===== src/rtl/el2_dec_gpr_wb_arb_pkg.sv =====
// ============================================================================
// el2_dec_gpr_wb_arb_pkg : shared types for the GPR write-back scheduler
// Rev 1.0 - initial release
// ============================================================================
`default_nettype none

package el2_dec_gpr_wb_arb_pkg;

  localparam int GPR_WB_NPORTS = 3;

  typedef struct packed {
    logic [4:0]  waddr;
    logic [31:0] wd;
  } gpr_wb_req_t;

  // A write to x0 never reaches the register file.
  function automatic logic gpr_wb_live(input logic wen, input logic [4:0] waddr);
    return wen & (waddr != 5'd0);
  endfunction

endpackage

`default_nettype wire


===== src/rtl/el2_dec_wb_rr_pick.sv =====
// ============================================================================
// el2_dec_wb_rr_pick : rotating find-first over requests, minus an exclusion mask
// Rev 1.0 - initial release
// ============================================================================
`default_nettype none

module el2_dec_wb_rr_pick
  import el2_dec_gpr_wb_arb_pkg::*;
#(
  parameter int N_REQ = 4,
  parameter int PTR_W = $clog2(N_REQ)
) (
  input  logic [N_REQ-1:0] i_req,
  input  logic [N_REQ-1:0] i_excl,
  input  logic [PTR_W-1:0] i_ptr,
  output logic             o_vld,
  output logic [PTR_W-1:0] o_idx
);

  logic [N_REQ-1:0] w_cand;
  logic [PTR_W-1:0] w_j;
  int               j;

  // Scanning from the far end lets the candidate nearest the pointer win last.
  always_comb begin
    w_cand = i_req & ~i_excl;
    o_vld  = 1'b0;
    o_idx  = '0;
    j      = 0;
    w_j    = '0;
    for (int k = N_REQ - 1; k >= 0; k--) begin
      j = int'(i_ptr) + k;
      if (j >= N_REQ) j = j - N_REQ;
      w_j = PTR_W'(j);
      if (w_cand[w_j]) begin
        o_vld = 1'b1;
        o_idx = w_j;
      end
    end
  end

endmodule

`default_nettype wire


===== src/rtl/el2_dec_gpr_wb_arb.sv =====
// ============================================================================
// el2_dec_gpr_wb_arb : schedules pipe + N_REQ secondary writes onto 3 GPR ports
// Optional stall counters via RV_GPR_WB_ARB_STATS_EN. Rev 1.0 - initial release
// ============================================================================
`default_nettype none

module el2_dec_gpr_wb_arb
  import el2_dec_gpr_wb_arb_pkg::*;
#(
  parameter int N_REQ       = 4,
  parameter int STALL_CNT_W = 16
) (
  input  logic                        clk,
  input  logic                        rst_l,
  input  logic                        scan_mode,
  input  logic                        pipe_wen,
  input  logic [4:0]                  pipe_waddr,
  input  logic [31:0]                 pipe_wd,
  input  logic [N_REQ-1:0]            req_valid,
  input  logic [N_REQ-1:0][4:0]       req_waddr,
  input  logic [N_REQ-1:0][31:0]      req_wd,
  output logic [N_REQ-1:0]            req_ready,
  output logic                        wen0,
  output logic                        wen1,
  output logic                        wen2,
  output logic [4:0]                  waddr0,
  output logic [4:0]                  waddr1,
  output logic [4:0]                  waddr2,
  output logic [31:0]                 wd0,
  output logic [31:0]                 wd1,
  output logic [31:0]                 wd2,
`ifdef RV_GPR_WB_ARB_STATS_EN
  output logic [N_REQ-1:0][STALL_CNT_W-1:0] stall_cnt,
`endif
  output logic                        arb_busy
);

  localparam int PTR_W = $clog2(N_REQ);

  if ((N_REQ < 2) || (N_REQ > 8) || (STALL_CNT_W < 1)) begin : g_param_check
    $error("el2_dec_gpr_wb_arb: unsupported N_REQ/STALL_CNT_W");
  end

  function automatic logic [PTR_W-1:0] ptr_inc(input logic [PTR_W-1:0] idx);
    return (idx == PTR_W'(N_REQ - 1)) ? '0 : idx + 1'b1;
  endfunction

  logic [PTR_W-1:0]  ptr_q, ptr_d;
  logic [N_REQ-1:0]  w_elig, w_excl1, w_excl2, w_grant;
  logic              w_vld1, w_vld2;
  logic [PTR_W-1:0]  w_idx1, w_idx2;
  logic [4:0]        w_win1_addr;

  logic              wen_d  [GPR_WB_NPORTS];
  logic              wen_q  [GPR_WB_NPORTS];
  gpr_wb_req_t       port_d [GPR_WB_NPORTS];
  gpr_wb_req_t       port_q [GPR_WB_NPORTS];

  // The pipe owns its destination this cycle; x0 never blocks anyone.
  always_comb begin
    for (int i = 0; i < N_REQ; i++) begin
      w_elig[i] = req_valid[i] &
                  ~(gpr_wb_live(pipe_wen, pipe_waddr) && (req_waddr[i] == pipe_waddr));
    end
  end

  assign w_excl1     = '0;
  assign w_win1_addr = req_waddr[w_idx1];

  always_comb begin
    for (int i = 0; i < N_REQ; i++) begin
      w_excl2[i] = w_vld1 &
                   ((PTR_W'(i) == w_idx1) ||
                    ((w_win1_addr != 5'd0) && (req_waddr[i] == w_win1_addr)));
    end
  end

  el2_dec_wb_rr_pick #(.N_REQ(N_REQ), .PTR_W(PTR_W)) u_pick1 (
    .i_req  (w_elig),
    .i_excl (w_excl1),
    .i_ptr  (ptr_q),
    .o_vld  (w_vld1),
    .o_idx  (w_idx1)
  );

  el2_dec_wb_rr_pick #(.N_REQ(N_REQ), .PTR_W(PTR_W)) u_pick2 (
    .i_req  (w_elig),
    .i_excl (w_excl2),
    .i_ptr  (ptr_q),
    .o_vld  (w_vld2),
    .o_idx  (w_idx2)
  );

  always_comb begin
    w_grant = '0;
    if (w_vld1) w_grant[w_idx1] = 1'b1;
    if (w_vld2) w_grant[w_idx2] = 1'b1;
    ptr_d = ptr_q;
    if (w_vld2)      ptr_d = ptr_inc(w_idx2);
    else if (w_vld1) ptr_d = ptr_inc(w_idx1);
  end

  assign req_ready = rst_l ? w_grant : '0;
  assign arb_busy  = rst_l & (|(req_valid & ~w_grant));

  // A port with wen low always carries zero address and data, x0 grants included.
  always_comb begin
    wen_d[0]  = gpr_wb_live(pipe_wen, pipe_waddr);
    port_d[0] = wen_d[0] ? '{waddr: pipe_waddr, wd: pipe_wd} : '0;
    wen_d[1]  = gpr_wb_live(w_vld1, req_waddr[w_idx1]);
    port_d[1] = wen_d[1] ? '{waddr: req_waddr[w_idx1], wd: req_wd[w_idx1]} : '0;
    wen_d[2]  = gpr_wb_live(w_vld2, req_waddr[w_idx2]);
    port_d[2] = wen_d[2] ? '{waddr: req_waddr[w_idx2], wd: req_wd[w_idx2]} : '0;
  end

  always_ff @(posedge clk or negedge rst_l) begin
    if (!rst_l) begin
      ptr_q <= '0;
      for (int p = 0; p < GPR_WB_NPORTS; p++) begin
        wen_q[p]  <= 1'b0;
        port_q[p] <= '0;
      end
    end else begin
      ptr_q <= ptr_d;
      for (int p = 0; p < GPR_WB_NPORTS; p++) begin
        if (wen_d[p] | wen_q[p] | scan_mode) begin
          wen_q[p]  <= wen_d[p];
          port_q[p] <= port_d[p];
        end
      end
    end
  end

  assign wen0   = wen_q[0];
  assign wen1   = wen_q[1];
  assign wen2   = wen_q[2];
  assign waddr0 = port_q[0].waddr;
  assign waddr1 = port_q[1].waddr;
  assign waddr2 = port_q[2].waddr;
  assign wd0    = port_q[0].wd;
  assign wd1    = port_q[1].wd;
  assign wd2    = port_q[2].wd;

`ifdef RV_GPR_WB_ARB_STATS_EN
  logic [N_REQ-1:0][STALL_CNT_W-1:0] stall_cnt_q, stall_cnt_d;

  always_comb begin
    for (int i = 0; i < N_REQ; i++) begin
      stall_cnt_d[i] = stall_cnt_q[i];
      if (req_valid[i] & ~w_grant[i] & ~(&stall_cnt_q[i]))
        stall_cnt_d[i] = stall_cnt_q[i] + 1'b1;
    end
  end

  always_ff @(posedge clk or negedge rst_l) begin
    if (!rst_l) stall_cnt_q <= '0;
    else        stall_cnt_q <= stall_cnt_d;
  end

  assign stall_cnt = stall_cnt_q;
`endif

`ifdef RV_ASSERT_ON
  a_port_exclusive: assert property (@(posedge clk) disable iff (!rst_l)
    !((wen0 && wen1 && (waddr0 == waddr1) && (waddr0 != 5'd0)) ||
      (wen0 && wen2 && (waddr0 == waddr2) && (waddr0 != 5'd0)) ||
      (wen1 && wen2 && (waddr1 == waddr2) && (waddr1 != 5'd0))));
  a_ready_needs_valid: assert property (@(posedge clk) disable iff (!rst_l)
    ((req_ready & ~req_valid) == '0));
`endif

endmodule

`default_nettype wire


===== config.mk =====
export PLATFORM = ihp-sg13g2
export DESIGN_NAME = el2_dec_gpr_wb_arb
export DESIGN_NICKNAME = d
export VERILOG_FILES = /design/src/rtl/el2_dec_gpr_wb_arb_pkg.sv /design/src/rtl/el2_dec_wb_rr_pick.sv /design/src/rtl/el2_dec_gpr_wb_arb.sv
export SDC_FILE = /design/constraint.sdc
export NUM_CORES = 1
export LEC_CHECK = 0
export BUFFER_PORTS_ARGS = -buffer_cell sg13g2_buf_2
export CAP_MARGIN = 20
export CORE_UTILIZATION = 25
export DETAILED_ROUTE_END_ITERATION = 10
export GPL_TIMING_DRIVEN = 0
export SKIP_CTS_REPAIR_TIMING = 1
export SYNTH_ARGS = -nofsm -noshare
export SYNTH_HDL_FRONTEND = slang
export SYNTH_SLANG_ARGS = --single-unit

===== constraint.sdc =====
create_clock -name clk -period 4.2 [get_ports clk]
set_input_delay 0.42 -clock clk [delete_from_list [all_inputs] [get_ports clk]]
set_output_delay 0.42 -clock clk [all_outputs]
set_load 0.1 [all_outputs]

# ---- Word level (Yosys, flattened, before mapping)
# Index checks and enable logic that the tools add are counted.
dict set report op_classes {
  n_bitwise 27
  addsub 9
  muxes 58
  n_eq_ne 13
  n_reduce_logical 20
  order_cmp 12
}
# operator n
set op_table {}
lappend op_table {{$bmux W32 S2} 2}
lappend op_table {{$mux W37} 3}
lappend op_table {{$mux W32} 2}
lappend op_table {{$eq A5 B5 Y1} 8}
lappend op_table {{$mux W2} 16}
lappend op_table {{$bmux W5 S2} 2}
lappend op_table {{$lt A2 B3 Y1 const B} 6}
lappend op_table {{$mux W1} 18}
lappend op_table {{$bmux W1 S2} 8}
lappend op_table {{$reduce_bool A5 Y1} 3}
lappend op_table {{$and A1 B1 Y1} 12}
lappend op_table {{$mux W4} 3}
lappend op_table {{$logic_and A1 B1 Y1} 10}
lappend op_table {{$mux W5} 2}
lappend op_table {{$ge A3 B3 Y1 const B} 3}
lappend op_table {{$and A4 B4 Y4} 2}
lappend op_table {{$not A4 Y4} 2}
lappend op_table {{$sub A2 B1 Y2 const B} 4}
lappend op_table {{$add A2 B2 Y3 const B} 2}
lappend op_table {{$or A1 B1 Y1} 6}
lappend op_table {{$add A2 B1 Y2 const B} 2}
lappend op_table {{$demux W1 S2} 2}
lappend op_table {{$eq A2 B2 Y1 const A} 2}
lappend op_table {{$eq A2 B2 Y1 const B} 2}
lappend op_table {{10 further kinds} 17}
dict set report totals {
  out_inout_bits 119
  register_bits 116
  input_bits 193
}

# ---- Longest topological paths before layout
# Gate-level depths: netlist of the first run.
dict set report logic_depth {
  word_depth 35
  depth_mapped 25
  mapped_depth_nobuf 16
}

# ---- Cells and area by module
# A second synthesis of the first run with hierarchy kept.
dict set report unflattened {
  cells_unflattened 799
  area_unflattened_um2 14103.0
}
# mod area_each_um2 cells_per_inst n_inst
set by_module_without_submodules {}
lappend by_module_without_submodules {el2_dec_gpr_wb_arb 13696.7 759 1}
lappend by_module_without_submodules {el2_dec_wb_rr_pick 203.2 20 2}

# ---- Least setup slack after synthesis of the first run
# OpenSTA, ideal clock, no wires.
dict set report synth_path {
  kind {input-to-output}
  from {input port pipe_waddr[4]}
  to {output port arb_busy}
  slack_ns 0.203
  required_time_ns 3.780
  cell_stages 19
  path_buffers 4
  arrival_time_ns 3.577
  cell_sequence {buf_8 nor4_2 a221oi_1 a21o_1 a221oi_1 and2_1 buf_8 nand4_1 a221oi_1 nand3_1 a221oi_1 nor4_2 nor4_2 buf_8 buf_8 nand2b_1 a22oi_1 or3_1 a21oi_1}
}
dict set report synth_via {
  elab_chain_cells 35
  word_cells_on_any_way 92
  classes_between {order compare: 4; eq/ne: 11; mux: 40; bitwise: 19; reduce/logical: 18}
}
# element line
set synth_rtl {}
lappend synth_rtl {{start: declaration} el2_dec_gpr_wb_arb.sv:17} ;# input logic [4:0] pipe_waddr,
lappend synth_rtl {{$reduce_bool A5 Y1} el2_dec_gpr_wb_arb_pkg.sv:18} ;# return wen & (waddr != 5'd0);
lappend synth_rtl {{$and A1 B1 Y1} el2_dec_gpr_wb_arb_pkg.sv:18}
lappend synth_rtl {{$logic_and A1 B1 Y1} el2_dec_gpr_wb_arb.sv:63} ;# ~(gpr_wb_live(pipe_wen, pipe_waddr) && (req_waddr[i] == pipe_waddr));
lappend synth_rtl {{$not A1 Y1} el2_dec_gpr_wb_arb.sv:63}
lappend synth_rtl {{$and A1 B1 Y1} el2_dec_gpr_wb_arb.sv:62} ;# w_elig[i] = req_valid[i] &
lappend synth_rtl {{$bmux W1 S2} el2_dec_wb_rr_pick.sv:35} ;# if (w_cand[w_j]) begin
lappend synth_rtl {{$mux W1 (implied by the code)} el2_dec_wb_rr_pick.sv:35}
lappend synth_rtl {{$mux W2 (4 in series)} el2_dec_wb_rr_pick.sv:35}
lappend synth_rtl {{(+16 left out)} --}
lappend synth_rtl {{$mux W1 (implied by the code)} el2_dec_gpr_wb_arb.sv:97} ;# if (w_vld2) w_grant[w_idx2] = 1'b1;
lappend synth_rtl {{$demux W1 S2} el2_dec_gpr_wb_arb.sv:97}
lappend synth_rtl {{$or A4 B4 Y4 (no source line)} --}
lappend synth_rtl {{$mux W4 (*)} el2_dec_gpr_wb_arb.sv:97}
lappend synth_rtl {{$not A4 Y4 (*)} el2_dec_gpr_wb_arb.sv:104} ;# assign arb_busy = rst_l & (|(req_valid & ~w_grant));
lappend synth_rtl {{$and A4 B4 Y4 (*)} el2_dec_gpr_wb_arb.sv:104}
lappend synth_rtl {{$reduce_or A4 Y1 (*)} el2_dec_gpr_wb_arb.sv:104}
lappend synth_rtl {{$and A1 B1 Y1 (*)} el2_dec_gpr_wb_arb.sv:104}
lappend synth_rtl {{end: declaration} el2_dec_gpr_wb_arb.sv:35} ;# output logic arb_busy
# Every way passes the cells marked *; elsewhere a longest branch is shown, timed or not. The select of a mux whose other input is x is not followed.

# ---- Worst setup path after layout of the first run
dict set report layout_path {
  from {input port pipe_waddr[3]}
  to {output port arb_busy}
}
# Same word-level chain as after synthesis.

==> summary.txt, run 1 <==
Synth Instances: 807
Time the final worst path needs with I/O delays and setup: 4.15 ns
Worst clock skew: 0.0140 ns
DRC violation count after routing: 0
Routed len/inst: 39.7 µm
TritonCTS clock tree: done
Most used cells in the layout excluding fill and tap cells: 319 x sg13g2_buf_2, 146 x sg13g2_buf_1, 116 x sg13g2_dfrbpq_1
Final setup fails: 0
Most common cell after layout, fill and taps aside: sg13g2_buf_2
Total GRT Usage: 8.31%
Worst-Skew Late Latency: 0.38 ns
Total wire length: 51000 µm
Antenna violations before repair: 0
Worst setup path startpoint: pipe_waddr[3]
Fraction of Metal2 tracks used by global routing: 19.9%
Metal3 Use GR: 13.7%
Leakage power of the design: 2490 nW
# IOs: 312
Global-route wire length before repair: 71200 µm
Layout overhead on the synthesized area: 37.0%
Syn Area/Cell: 18.3 µm²
Total power draw: 8.23 mW
Fraction of synthesized cell area taken by the top area cell type: 38.5%
Largest area contributor in the netlist: sg13g2_dfrbpq_1
Initial Util: 25.6%
Number of vias after detailed routing: 8436
Number of library cell types mapped by synthesis: 36
Half-perimeter wire length after placement: 41500 µm
Synth warnings: 1
Final period util: 98.9%
Syn_nets: 1000
Die Outline Area: 77300 µm²
Y dimension of the die: 278 µm
GRT busiest layer: Metal2
RSZ-0062 raised after global routing: yes
Headroom to the max-slew limit: 81.7%
Deepest clock path buffer count: 3
Nets: 1466
Sort of element at the end of the critical path: output pin
Max-cap violations: 0
Count of state elements after synthesis: 116
Startpoint of the worst-slack reg-to-reg timing path: ptr_q[1]
Hold WC Path Type: in -> reg
Routability cong.: 0.523
Violated checks: fanout limit
Width of the chip: 278 µm
Share of layout cells above drive strength 1: 33.4%
Top cells by area in the synthesized netlist: sg13g2_dfrbpq_1 38%, sg13g2_mux4_1 18%, sg13g2_a22oi_1 6.2%
Pins over their fanout limit: 1
Post-route non-filler standard cell count: 1283
Crit path required time: 3.78 ns
Antenna cells: 0
Combined area of all synthesized cells: 14800 µm²
Number of cells in the design after placement: 1178
Total power per unit cell area: 407 nW/µm²
Port-buffer cells: 292
Floorplan core area: 57700 µm²
Number of core rows: 63
Seq/Total Area, Yosys: 38.5%
Clock transition at the registers of the reported paths: 0.03 ns
Overflow after GRT: 0
Remaining antenna violation count: 0
Outcome: finished, violations left
Top achievable clock speed: 241 MHz
Deepest level of the CTS H-tree: 5
Worst-case register-to-register setup slack: 0.32 ns
Average via count per standard cell: 6.58
Total clock buffers created by CTS: 49
Hold violation total from the final report: 0
Number of slew-limit violations in the final report: 0
Detailed-routing iteration count for the pre-antenna-repair pass: 5
Primary flip-flop cell chosen by synthesis mapping: sg13g2_dfrbpq_1
Clk sinks: 116
Arrival time at the worst endpoint: 3.73 ns
Tapcells inserted: 0
Via count of the first global-routing pass: 8590
Kind of start point of the critical path: input port
Maximum ir drop on the vdd rail: 0.00694 V
Register-to-Register Path Depth: 27
Endpoint of the most critical setup path: arb_busy
Root Buffer Master: sg13g2_buf_8
Endpoint of the lowest-slack register-to-register path: wd2[4]
Critical path type: in -> out
Metal4 Track Usage GR: 0.239%
Drt first-iter violations: 493
Transition at the pin with the smallest max-transition slack: 0.458 ns
CP Max Fanout: 8
Pin count of the biggest net entering global routing: 17
## worst max-delay path, stage by stage
cell	delay, ns
sg13g2_buf_4	0.09
sg13g2_nor4_2	0.23
sg13g2_a221oi_1	0.21
sg13g2_buf_1	0.11
sg13g2_a21o_1	0.14
sg13g2_a221oi_1	0.18
sg13g2_buf_2	0.14
sg13g2_and2_1	0.11
sg13g2_buf_8	0.09
sg13g2_nand4_1	0.16
sg13g2_a221oi_1	0.18
sg13g2_buf_2	0.14
sg13g2_nand3_1	0.08
sg13g2_a221oi_1	0.17
sg13g2_buf_2	0.13
sg13g2_nand2b_1	0.10
sg13g2_nor2_2	0.04
sg13g2_nor4_2	0.17
sg13g2_buf_8	0.12
sg13g2_buf_8	0.08
sg13g2_buf_16	0.07
sg13g2_nand2b_2	0.09
sg13g2_a22oi_1	0.06
sg13g2_or3_1	0.16
sg13g2_a21oi_2	0.08
sg13g2_buf_8	0.13
## worst min path at each step
| stage | from | endpoint | slack (ns) | cells past startpoint |
|---|---|---|---|---|
| 2_1_floorplan | ptr_q[1] | ptr_q[1] | 0.39 | 3 |
| 3_3_place_gp | waddr2[1] | waddr2[1] | 0.28 | 2 |
| 3_5_place_dp | wd0[11] | wd0[11] | 0.29 | 2 |
| 4_1_cts | pipe_wd[7] | wd0[7] | 0.21 | 3 |
| 5_1_grt | pipe_wd[25] | wd0[25] | 0.22 | 3 |
| 6_report | pipe_wd[24] | wd0[24] | 0.25 | 3 |
## routing by layer
layer   wire length (µm)  up-vias
Metal5                64        -
Metal4              2540        9
Metal3             23200      354
Metal2             25200     4016
Metal1                 -     4057
## cell usage after synthesis (10+ instances only)
cell / number
sg13g2_o21ai_1: 23
sg13g2_nor3_1: 11
sg13g2_nand2b_1: 10
sg13g2_mux4_1: 70
sg13g2_mux2_1: 43
sg13g2_inv_1: 98
sg13g2_buf_2: 13
sg13g2_dfrbpq_1: 116
sg13g2_xnor2_1: 11
sg13g2_a22oi_1: 85
sg13g2_and2_1: 36
sg13g2_nand3_1: 18
sg13g2_a21oi_1: 40
sg13g2_nand2_1: 34
sg13g2_xor2_1: 22
sg13g2_nor2_1: 20
sg13g2_buf_1: 53
sg13g2_a221oi_1: 21
## registers in the layout, summed over array words and instances, names as in the netlist
name    count
ptr_q       2
waddr0      5
wen1        1
wen0        1
wen2        1
waddr2      5
wd2        32
wd1        32
waddr1      5
wd0        32
## power by group
group	switching (mW)	internal, mW
registers	0.128	2.06
clock network	0.482	1.14
logic	2.67	1.76
total	3.28	4.95
## final cells by class
class                   count  area (µm²)
plain buffers              81         931
flip-flops and latches    116        5680
inverters                  99         543
clock buffers              49        1500
fillers                  3701       37500
clock inverters            12        65.3
multi-input cells         509        7720
repair buffers            417        3780
## kinds of logic (layout without fill, tap and decap cells)
kind of cell / after synthesis / after routing / share of synthesized area, %
AO/OA/AOI/OAI: 177 / 177 / 12.9
AND/OR/NAND/NOR: 186 / 186 / 12.2
multiplexers: 113 / 113 / 23.4
flip-flops: 116 / 116 / 38.5
buffers and inverters: 182 / 658 / 9.80
XOR/XNOR: 33 / 33 / 3.24
## per-stage QoR
| step | setup WS, ns | TNS (ns) | util (%) | hold WS (ns) | instance area [µm²] |
|---|---|---|---|---|---|
| 3_3_place_gp | -0.218 | -2.92 | 30.2 | 0.285 | 17400 |
| 4_1_cts | -1.01 | -24.03 | 33.9 | 0.211 | 19600 |
| 3_5_place_dp | -1.09 | -39.60 | 31.2 | 0.291 | 18000 |
| 2_1_floorplan | 0.203 | 0 | - | 0.387 | 14800 |
| 5_1_grt | -0.152 | -2.36 | 35.0 | 0.219 | 20200 |
| 6_report | 0.0459 | 0 | 35.0 | 0.248 | 20200 |
Note: power is estimated with default switching activity, not from simulation.
==> run 2: changes to the inputs <==
CELL_PAD_IN_SITES_DETAIL_PLACEMENT = 1   (was unset)
CELL_PAD_IN_SITES_GLOBAL_PLACEMENT = 2   (was unset)
CORE_UTILIZATION = 34   (was 25)
PLACE_DENSITY_LB_ADDON = 0.12   (was unset)
==> run 2 against run 1 <==
Against the previous run: the run still ends with fanout limit unresolved; sequential share of layout area grew 0.071 points; global-route usage grew 2.6 points; critical path depth is the same; clock skew grew 0.0012 ns; total power shrank 0.26%; fmax shrank 0.75%; utilization grew 13 points; largest power group unchanged.
==> summary.txt, run 2 (synthesized netlist as in run 1, its figures left out) <==
Overflow after GRT: 0 (unchanged)
Metal3 Use GR: 18.4% (+4.7 points)
Fill cell instance count of the final layout: 2887 (-22%)
Detailed-routing iteration count for the pre-antenna-repair pass: 5 (unchanged)
Register-to-Register Path Depth: 26 (-3.7%)
Worst setup path startpoint: req_waddr[2]
Remaining antenna violation count: 0 (unchanged)
GRT busiest layer: Metal2
Clock transition at the registers of the reported paths: 0.02 ns (about the same)
Critical path's slowest cell: sg13g2_a221oi_1
Root Buffer Master: sg13g2_buf_8
Arrival time at the worst endpoint: 3.77 ns (+0.04 ns)
Cell area reported after detailed placement: 18000 µm² (unchanged)
Sort of element at the end of the critical path: output pin
Leakage power of the design: 1430 nW (-43%)
Share of layout cells above drive strength 1: 33.8% (+0.34 points)
Fraction of Metal2 tracks used by global routing: 26.0% (+6.1 points)
Tapcells inserted: 0 (unchanged)
Average via count per standard cell: 6.37 (-3.2%)
Deepest level of the CTS H-tree: 5 (unchanged)
Kind of start point of the critical path: input port
Via count of the first global-routing pass: 8829 (+2.8%)
Floorplan core area: 42400 µm² (-27%)
Final worst hold slack: 0.237 ns (-0.0114 ns)
Endpoint of the lowest-slack register-to-register path: wd2[4]
Headroom to the max-slew limit: 81.3% (-0.44 points)
Post-route cell area: 20200 µm² (-0.25%)
Total power per unit cell area: 407 nW/µm² (about the same)
RSZ-0062 raised after global routing: yes
Worst-Skew Late Latency: 0.38 ns (about the same)
Number of cells in the design after placement: 1178 (unchanged)
Setup tns final: 0 ns (unchanged)
Final setup fails: 0 (unchanged)
Post-route non-filler standard cell count: 1282 (-0.078%)
Routed len/inst: 39.5 µm (-0.65%)
Transition at the pin with the smallest max-transition slack: 0.470 ns (+0.0110 ns)
Number of core rows: 54 (-14%)
Global-route wire length before repair: 71500 µm (+0.49%)
Hold violation total from the final report: 0 (unchanged)
Critical path type: in -> out
Pins over their fanout limit: 1 (unchanged)
Outcome: finished, violations left
# IOs: 312 (unchanged)
Most used cells in the layout excluding fill and tap cells: 324 x sg13g2_buf_2, 141 x sg13g2_buf_1, 116 x sg13g2_dfrbpq_1
Endpoint of the most critical setup path: arb_busy
Number of slew-limit violations in the final report: 0 (unchanged)
Total GRT Usage: 10.9% (+2.6 points)
Worst clock skew: 0.0152 ns (+0.00124 ns)
Antenna violations before repair: 0 (unchanged)
Final period util: 99.7% (+0.75 points)
Y dimension of the die: 243 µm (-12%)
Startpoint of the worst-slack reg-to-reg timing path: ptr_q[1]
Critical path depth in cells: 26 (unchanged)
Most common cell after layout, fill and taps aside: sg13g2_buf_2
PnR worst setup slack: 0.0143 ns (-0.0316 ns)
Metal4 Track Usage GR: 0.111% (-0.13 points)
CP Max Fanout: 8 (unchanged)
Total wire length: 50600 µm (-0.72%)
Width of the chip: 243 µm (-12%)
Routability cong.: 0.527 (+0.71%)
Half-perimeter wire length after placement: 40700 µm (-1.9%)
TritonCTS clock tree: done
Die Outline Area: 59200 µm² (-23%)
Total power draw: 8.21 mW (-0.26%)
Drt first-iter violations: 501 (+1.6%)
Worst-case register-to-register setup slack: 0.20 ns (-0.12 ns)
DRC violation count after routing: 0 (unchanged)
Port-buffer cells: 292 (unchanged)
Time the final worst path needs with I/O delays and setup: 4.19 ns (+0.0316 ns)
Deepest clock path buffer count: 3 (unchanged)
Total clock buffers created by CTS: 49 (unchanged)
Initial Util: 34.8% (+9.2 points)
Max-cap violations: 0 (unchanged)
Pin count of the biggest net entering global routing: 17 (unchanged)
Buf/Inv on CP: 10 (unchanged)
Maximum ir drop on the vdd rail: 0.00632 V (-8.9%)
Crit path required time: 3.78 ns (about the same)
Setup slack at placement: -1.02 ns (+0.0654 ns)
CP max stage delay: 0.23 ns (about the same)
Critical path's top delay family: buffers and inverters
Antenna cells: 0 (unchanged)
Violated checks: fanout limit
Top achievable clock speed: 239 MHz (-0.75%)
Final Util: 47.6% (+13 points)
Clk sinks: 116 (unchanged)
Critical Path Most Common Cell: sg13g2_buf_2
Nets: 1465 (-0.068%)
Number of vias after detailed routing: 8162 (-3.2%)
Hold WC Path Type: in -> reg
Layout overhead on the synthesized area: 36.7%
## run 2: cell count changes in the layout (fill, tap and decap cells not counted), moves of 2 or more
| cell | previous run | this run |
|---|---|---|
| sg13g2_buf_2 | 319 | 324 |
| sg13g2_nand2_1 | 33 | 31 |
| sg13g2_buf_16 | 21 | 19 |
| sg13g2_nand2_2 | 1 | 3 |
| sg13g2_buf_1 | 146 | 141 |
## run 2: worst min path at each step
stage,start,to,slack (ns),cells after the start
after floorplan,ptr_q[1],ptr_q[1],0.39,3
after global placement,waddr2[0],waddr2[0],0.29,2
after detailed placement,wd0[2],wd0[2],0.29,2
after CTS,pipe_wd[26],wd0[26],0.21,3
after global routing,pipe_wd[26],wd0[26],0.16,3
final,pipe_wd[13],wd0[13],0.24,3
## run 2: final cells by class
| type | instances | area (µm²) | share of cell area (%) |
|---|---|---|---|
| flip-flops and latches | 116 | 5680 | 28.2 |
| clock inverters | 12 | 65.3 | 0.324 |
| inverters | 99 | 541 | 2.68 |
| clock buffers | 49 | 1500 | 7.45 |
| plain buffers | 81 | 905 | 4.49 |
| repair buffers | 416 | 3750 | 18.6 |
| multi-input cells | 509 | 7730 | 38.3 |
## run 2: worst min-delay path: cells and delay by family
family | cells | cell delay (ns)
AO/OA/AOI/OAI | 1 | 0.07
buffers and inverters | 2 | 0.09
## run 2: per-layer routing
| metal | share of wire, % | wire length (µm) |
|---|---|---|
| Metal5 | 0 | 0 |
| Metal4 | 1.8 | 916 |
| Metal3 | 47 | 23700 |
| Metal2 | 51 | 26000 |
## run 2: where the power goes
group          switching [mW]  total (mW)  internal, mW
clock network           0.474        1.61          1.14
registers               0.127        2.18          2.06
logic                    2.67        4.42          1.74
==> run 3: changes to the inputs <==
RECOVER_POWER = 25   (was unset)
==> run 3 against run 2 <==
Against the previous run: worst setup slack about the same; critical endpoint unchanged; largest power group unchanged; via count about the same; register-to-register slack about the same; the run still ends with fanout limit unresolved; combinational power about the same.
==> summary.txt, run 3 (synthesized netlist as in run 1, its figures left out) <==
Die Outline Area: 59200 µm² (unchanged)
Number of cells in the design after placement: 1178 (unchanged)
Clock network power share: 19.6% (about the same)
Headroom to the max-slew limit: 81.3% (about the same)
Top achievable clock speed: 239 MHz (about the same)
Detailed-routing iteration count for the pre-antenna-repair pass: 4 (-1)
Pins over their fanout limit: 1 (unchanged)
Max-cap violations: 0 (unchanged)
Worst clock skew: 0.0152 ns (unchanged)
Clk sinks: 116 (unchanged)
Post-route non-filler standard cell count: 1282 (unchanged)
Number of slew-limit violations in the final report: 0 (unchanged)
Crit path required time: 3.78 ns (about the same)
Fill cell instance count of the final layout: 2888 (+0.035%)
Final Util: 47.6% (about the same)
Share of layout cells above drive strength 1: 33.7% (-0.078 points)
Y dimension of the die: 243 µm (unchanged)
Root Buffer Master: sg13g2_buf_8
Global-route wire length before repair: 71500 µm (unchanged)
Antenna cells: 0 (unchanged)
Hold violation total from the final report: 0 (unchanged)
Total internal power: 4.94 mW (about the same)
Total wire length: 50600 µm (about the same)
Total power per unit cell area: 407 nW/µm² (about the same)
Final period util: 99.7% (about the same)
Final worst hold slack: 0.237 ns (unchanged)
Antenna violations before repair: 0 (unchanged)
TritonCTS clock tree: done
Worst-Skew Late Latency: 0.38 ns (about the same)
Remaining antenna violation count: 0 (unchanged)
Initial Util: 34.8% (unchanged)
RSZ-0062 raised after global routing: yes
Maximum ir drop on the vdd rail: 0.00632 V (about the same)
Overflow after GRT: 0 (unchanged)
Post-route cell area: 20200 µm² (about the same)
Clock transition at the registers of the reported paths: 0.02 ns (about the same)
Pin count of the biggest net entering global routing: 17 (unchanged)
Hold WC Path Type: in -> reg
Deepest level of the CTS H-tree: 5 (unchanged)
Power share of the combinational group: 53.8% (about the same)
# IOs: 312 (unchanged)
Final setup fails: 0 (unchanged)
Number of vias after detailed routing: 8157 (-0.061%)
Port-buffer cells: 292 (unchanged)
Fraction of power spent switching nets: 39.9% (about the same)
Sort of element at the end of the critical path: output pin
Routability cong.: 0.527 (unchanged)
Critical path type: in -> out
Outcome: finished, violations left
Leakage power of the design: 1430 nW (about the same)
Most used cells in the layout excluding fill and tap cells: 323 x sg13g2_buf_2, 142 x sg13g2_buf_1, 116 x sg13g2_dfrbpq_1
Layout overhead on the synthesized area: 36.6% (about the same)
Transition at the pin with the smallest max-transition slack: 0.470 ns (+0.0000665 ns)
Switching power total: 3.27 mW (about the same)
Via count of the first global-routing pass: 8829 (unchanged)
Fraction of power consumed by sequential logic: 26.6% (about the same)
Drt first-iter violations: 501 (unchanged)
Routed len/inst: 39.5 µm (about the same)
Most common cell after layout, fill and taps aside: sg13g2_buf_2
Tapcells inserted: 0 (unchanged)
Nets: 1465 (unchanged)
Deepest clock path buffer count: 3 (unchanged)
Total GRT Usage: 10.9% (unchanged)
Violated checks: fanout limit
Cell area reported after detailed placement: 18000 µm² (unchanged)
Number of core rows: 54 (unchanged)
CP Max Fanout: 8 (unchanged)
Arrival time at the worst endpoint: 3.77 ns (about the same)
Floorplan core area: 42400 µm² (unchanged)
Total clock buffers created by CTS: 49 (unchanged)
Kind of start point of the critical path: input port
Average via count per standard cell: 6.36 (about the same)
Width of the chip: 243 µm (unchanged)
DRC violation count after routing: 0 (unchanged)
Setup slack at placement: -1.02 ns (unchanged)
PnR worst setup slack: 0.0140 ns (-0.000351 ns)
Time the final worst path needs with I/O delays and setup: 4.19 ns (+0.000351 ns)
Half-perimeter wire length after placement: 40700 µm (unchanged)
[run 3: through the flow]
| stage | power, mW | setup TNS [ns] |
|---|---|---|
| floorplan | 5.49 | 0 |
| global placement | 6.38 | -10.07 |
| global route | 8.52 | -2.54 |
| detailed placement | 6.47 | -36.58 |
| finish | 8.21 | 0 |
| CTS | 8.10 | -21.71 |
[run 3: worst max-delay path: stages]
cell and delay (ns):
sg13g2_buf_2 0.14, sg13g2_xor2_1 0.14, sg13g2_nor4_2 0.20, sg13g2_buf_2 0.15, sg13g2_a21oi_2 0.11, sg13g2_or2_1 0.13
sg13g2_buf_1 0.09, sg13g2_buf_2 0.14, sg13g2_a22oi_1 0.11, sg13g2_nand4_1 0.22, sg13g2_a221oi_1 0.23, sg13g2_buf_2 0.15
sg13g2_nand3_1 0.08, sg13g2_a221oi_1 0.17, sg13g2_buf_2 0.13, sg13g2_nand2b_1 0.09, sg13g2_nor2_1 0.05, sg13g2_nor4_2 0.17
sg13g2_buf_8 0.12, sg13g2_buf_8 0.07, sg13g2_buf_8 0.08, sg13g2_nand2b_2 0.10, sg13g2_a22oi_1 0.06, sg13g2_or3_1 0.16
sg13g2_a21oi_2 0.09, sg13g2_buf_8 0.13
[run 3: worst paths after layout]
| check | slack, ns | endpoint | cells after the start | from |
|---|---|---|---|---|
| min in group asynchronous | 0.55 | waddr2[1] | 2 | rst_l |
| max reg2reg | 0.20 | wd2[4] | 26 | ptr_q[1] |
| min | 0.24 | wd0[13] | 3 | pipe_wd[13] |
| max in group asynchronous | 2.62 | wd0[15] | 6 | rst_l |
| max | 0.01 | arb_busy | 26 | req_waddr[2] |
| min reg2reg | 0.29 | waddr2[0] | 2 | waddr2[0] |
[run 3: per-layer routing]
layer,up-vias,wire [µm],GRT usage [%]
Metal1,4052,-,-
Metal2,3944,26000,26.0
Metal3,161,23700,18.4
Metal4,0,918,0.111
Metal5,-,0,0
[run 3: final cells by class]
type / instances / area [µm²] / share of cell area [%]
Buffer: 81 / 905 / 4.49
Clock buffer: 49 / 1500 / 7.46
Clock inverter: 12 / 65.3 / 0.324
Inverter: 99 / 541 / 2.68
Multi-Input combinational cell: 509 / 7730 / 38.3
Sequential cell: 116 / 5680 / 28.2
Timing Repair Buffer: 416 / 3750 / 18.6
[run 3: power by group through the flow]
| stage | Clock [mW] | Sequential (mW) | Combinational (mW) |
|---|---|---|---|
| 2_1_floorplan | 0 | 3.45 | 2.03 |
| 3_3_place_gp | 0 | 2.18 | 4.20 |
| 3_5_place_dp | 0 | 2.19 | 4.28 |
| 4_1_cts | 1.62 | 2.18 | 4.30 |
| 5_1_grt | 1.70 | 2.21 | 4.61 |
| 6_report | 1.61 | 2.18 | 4.42 |
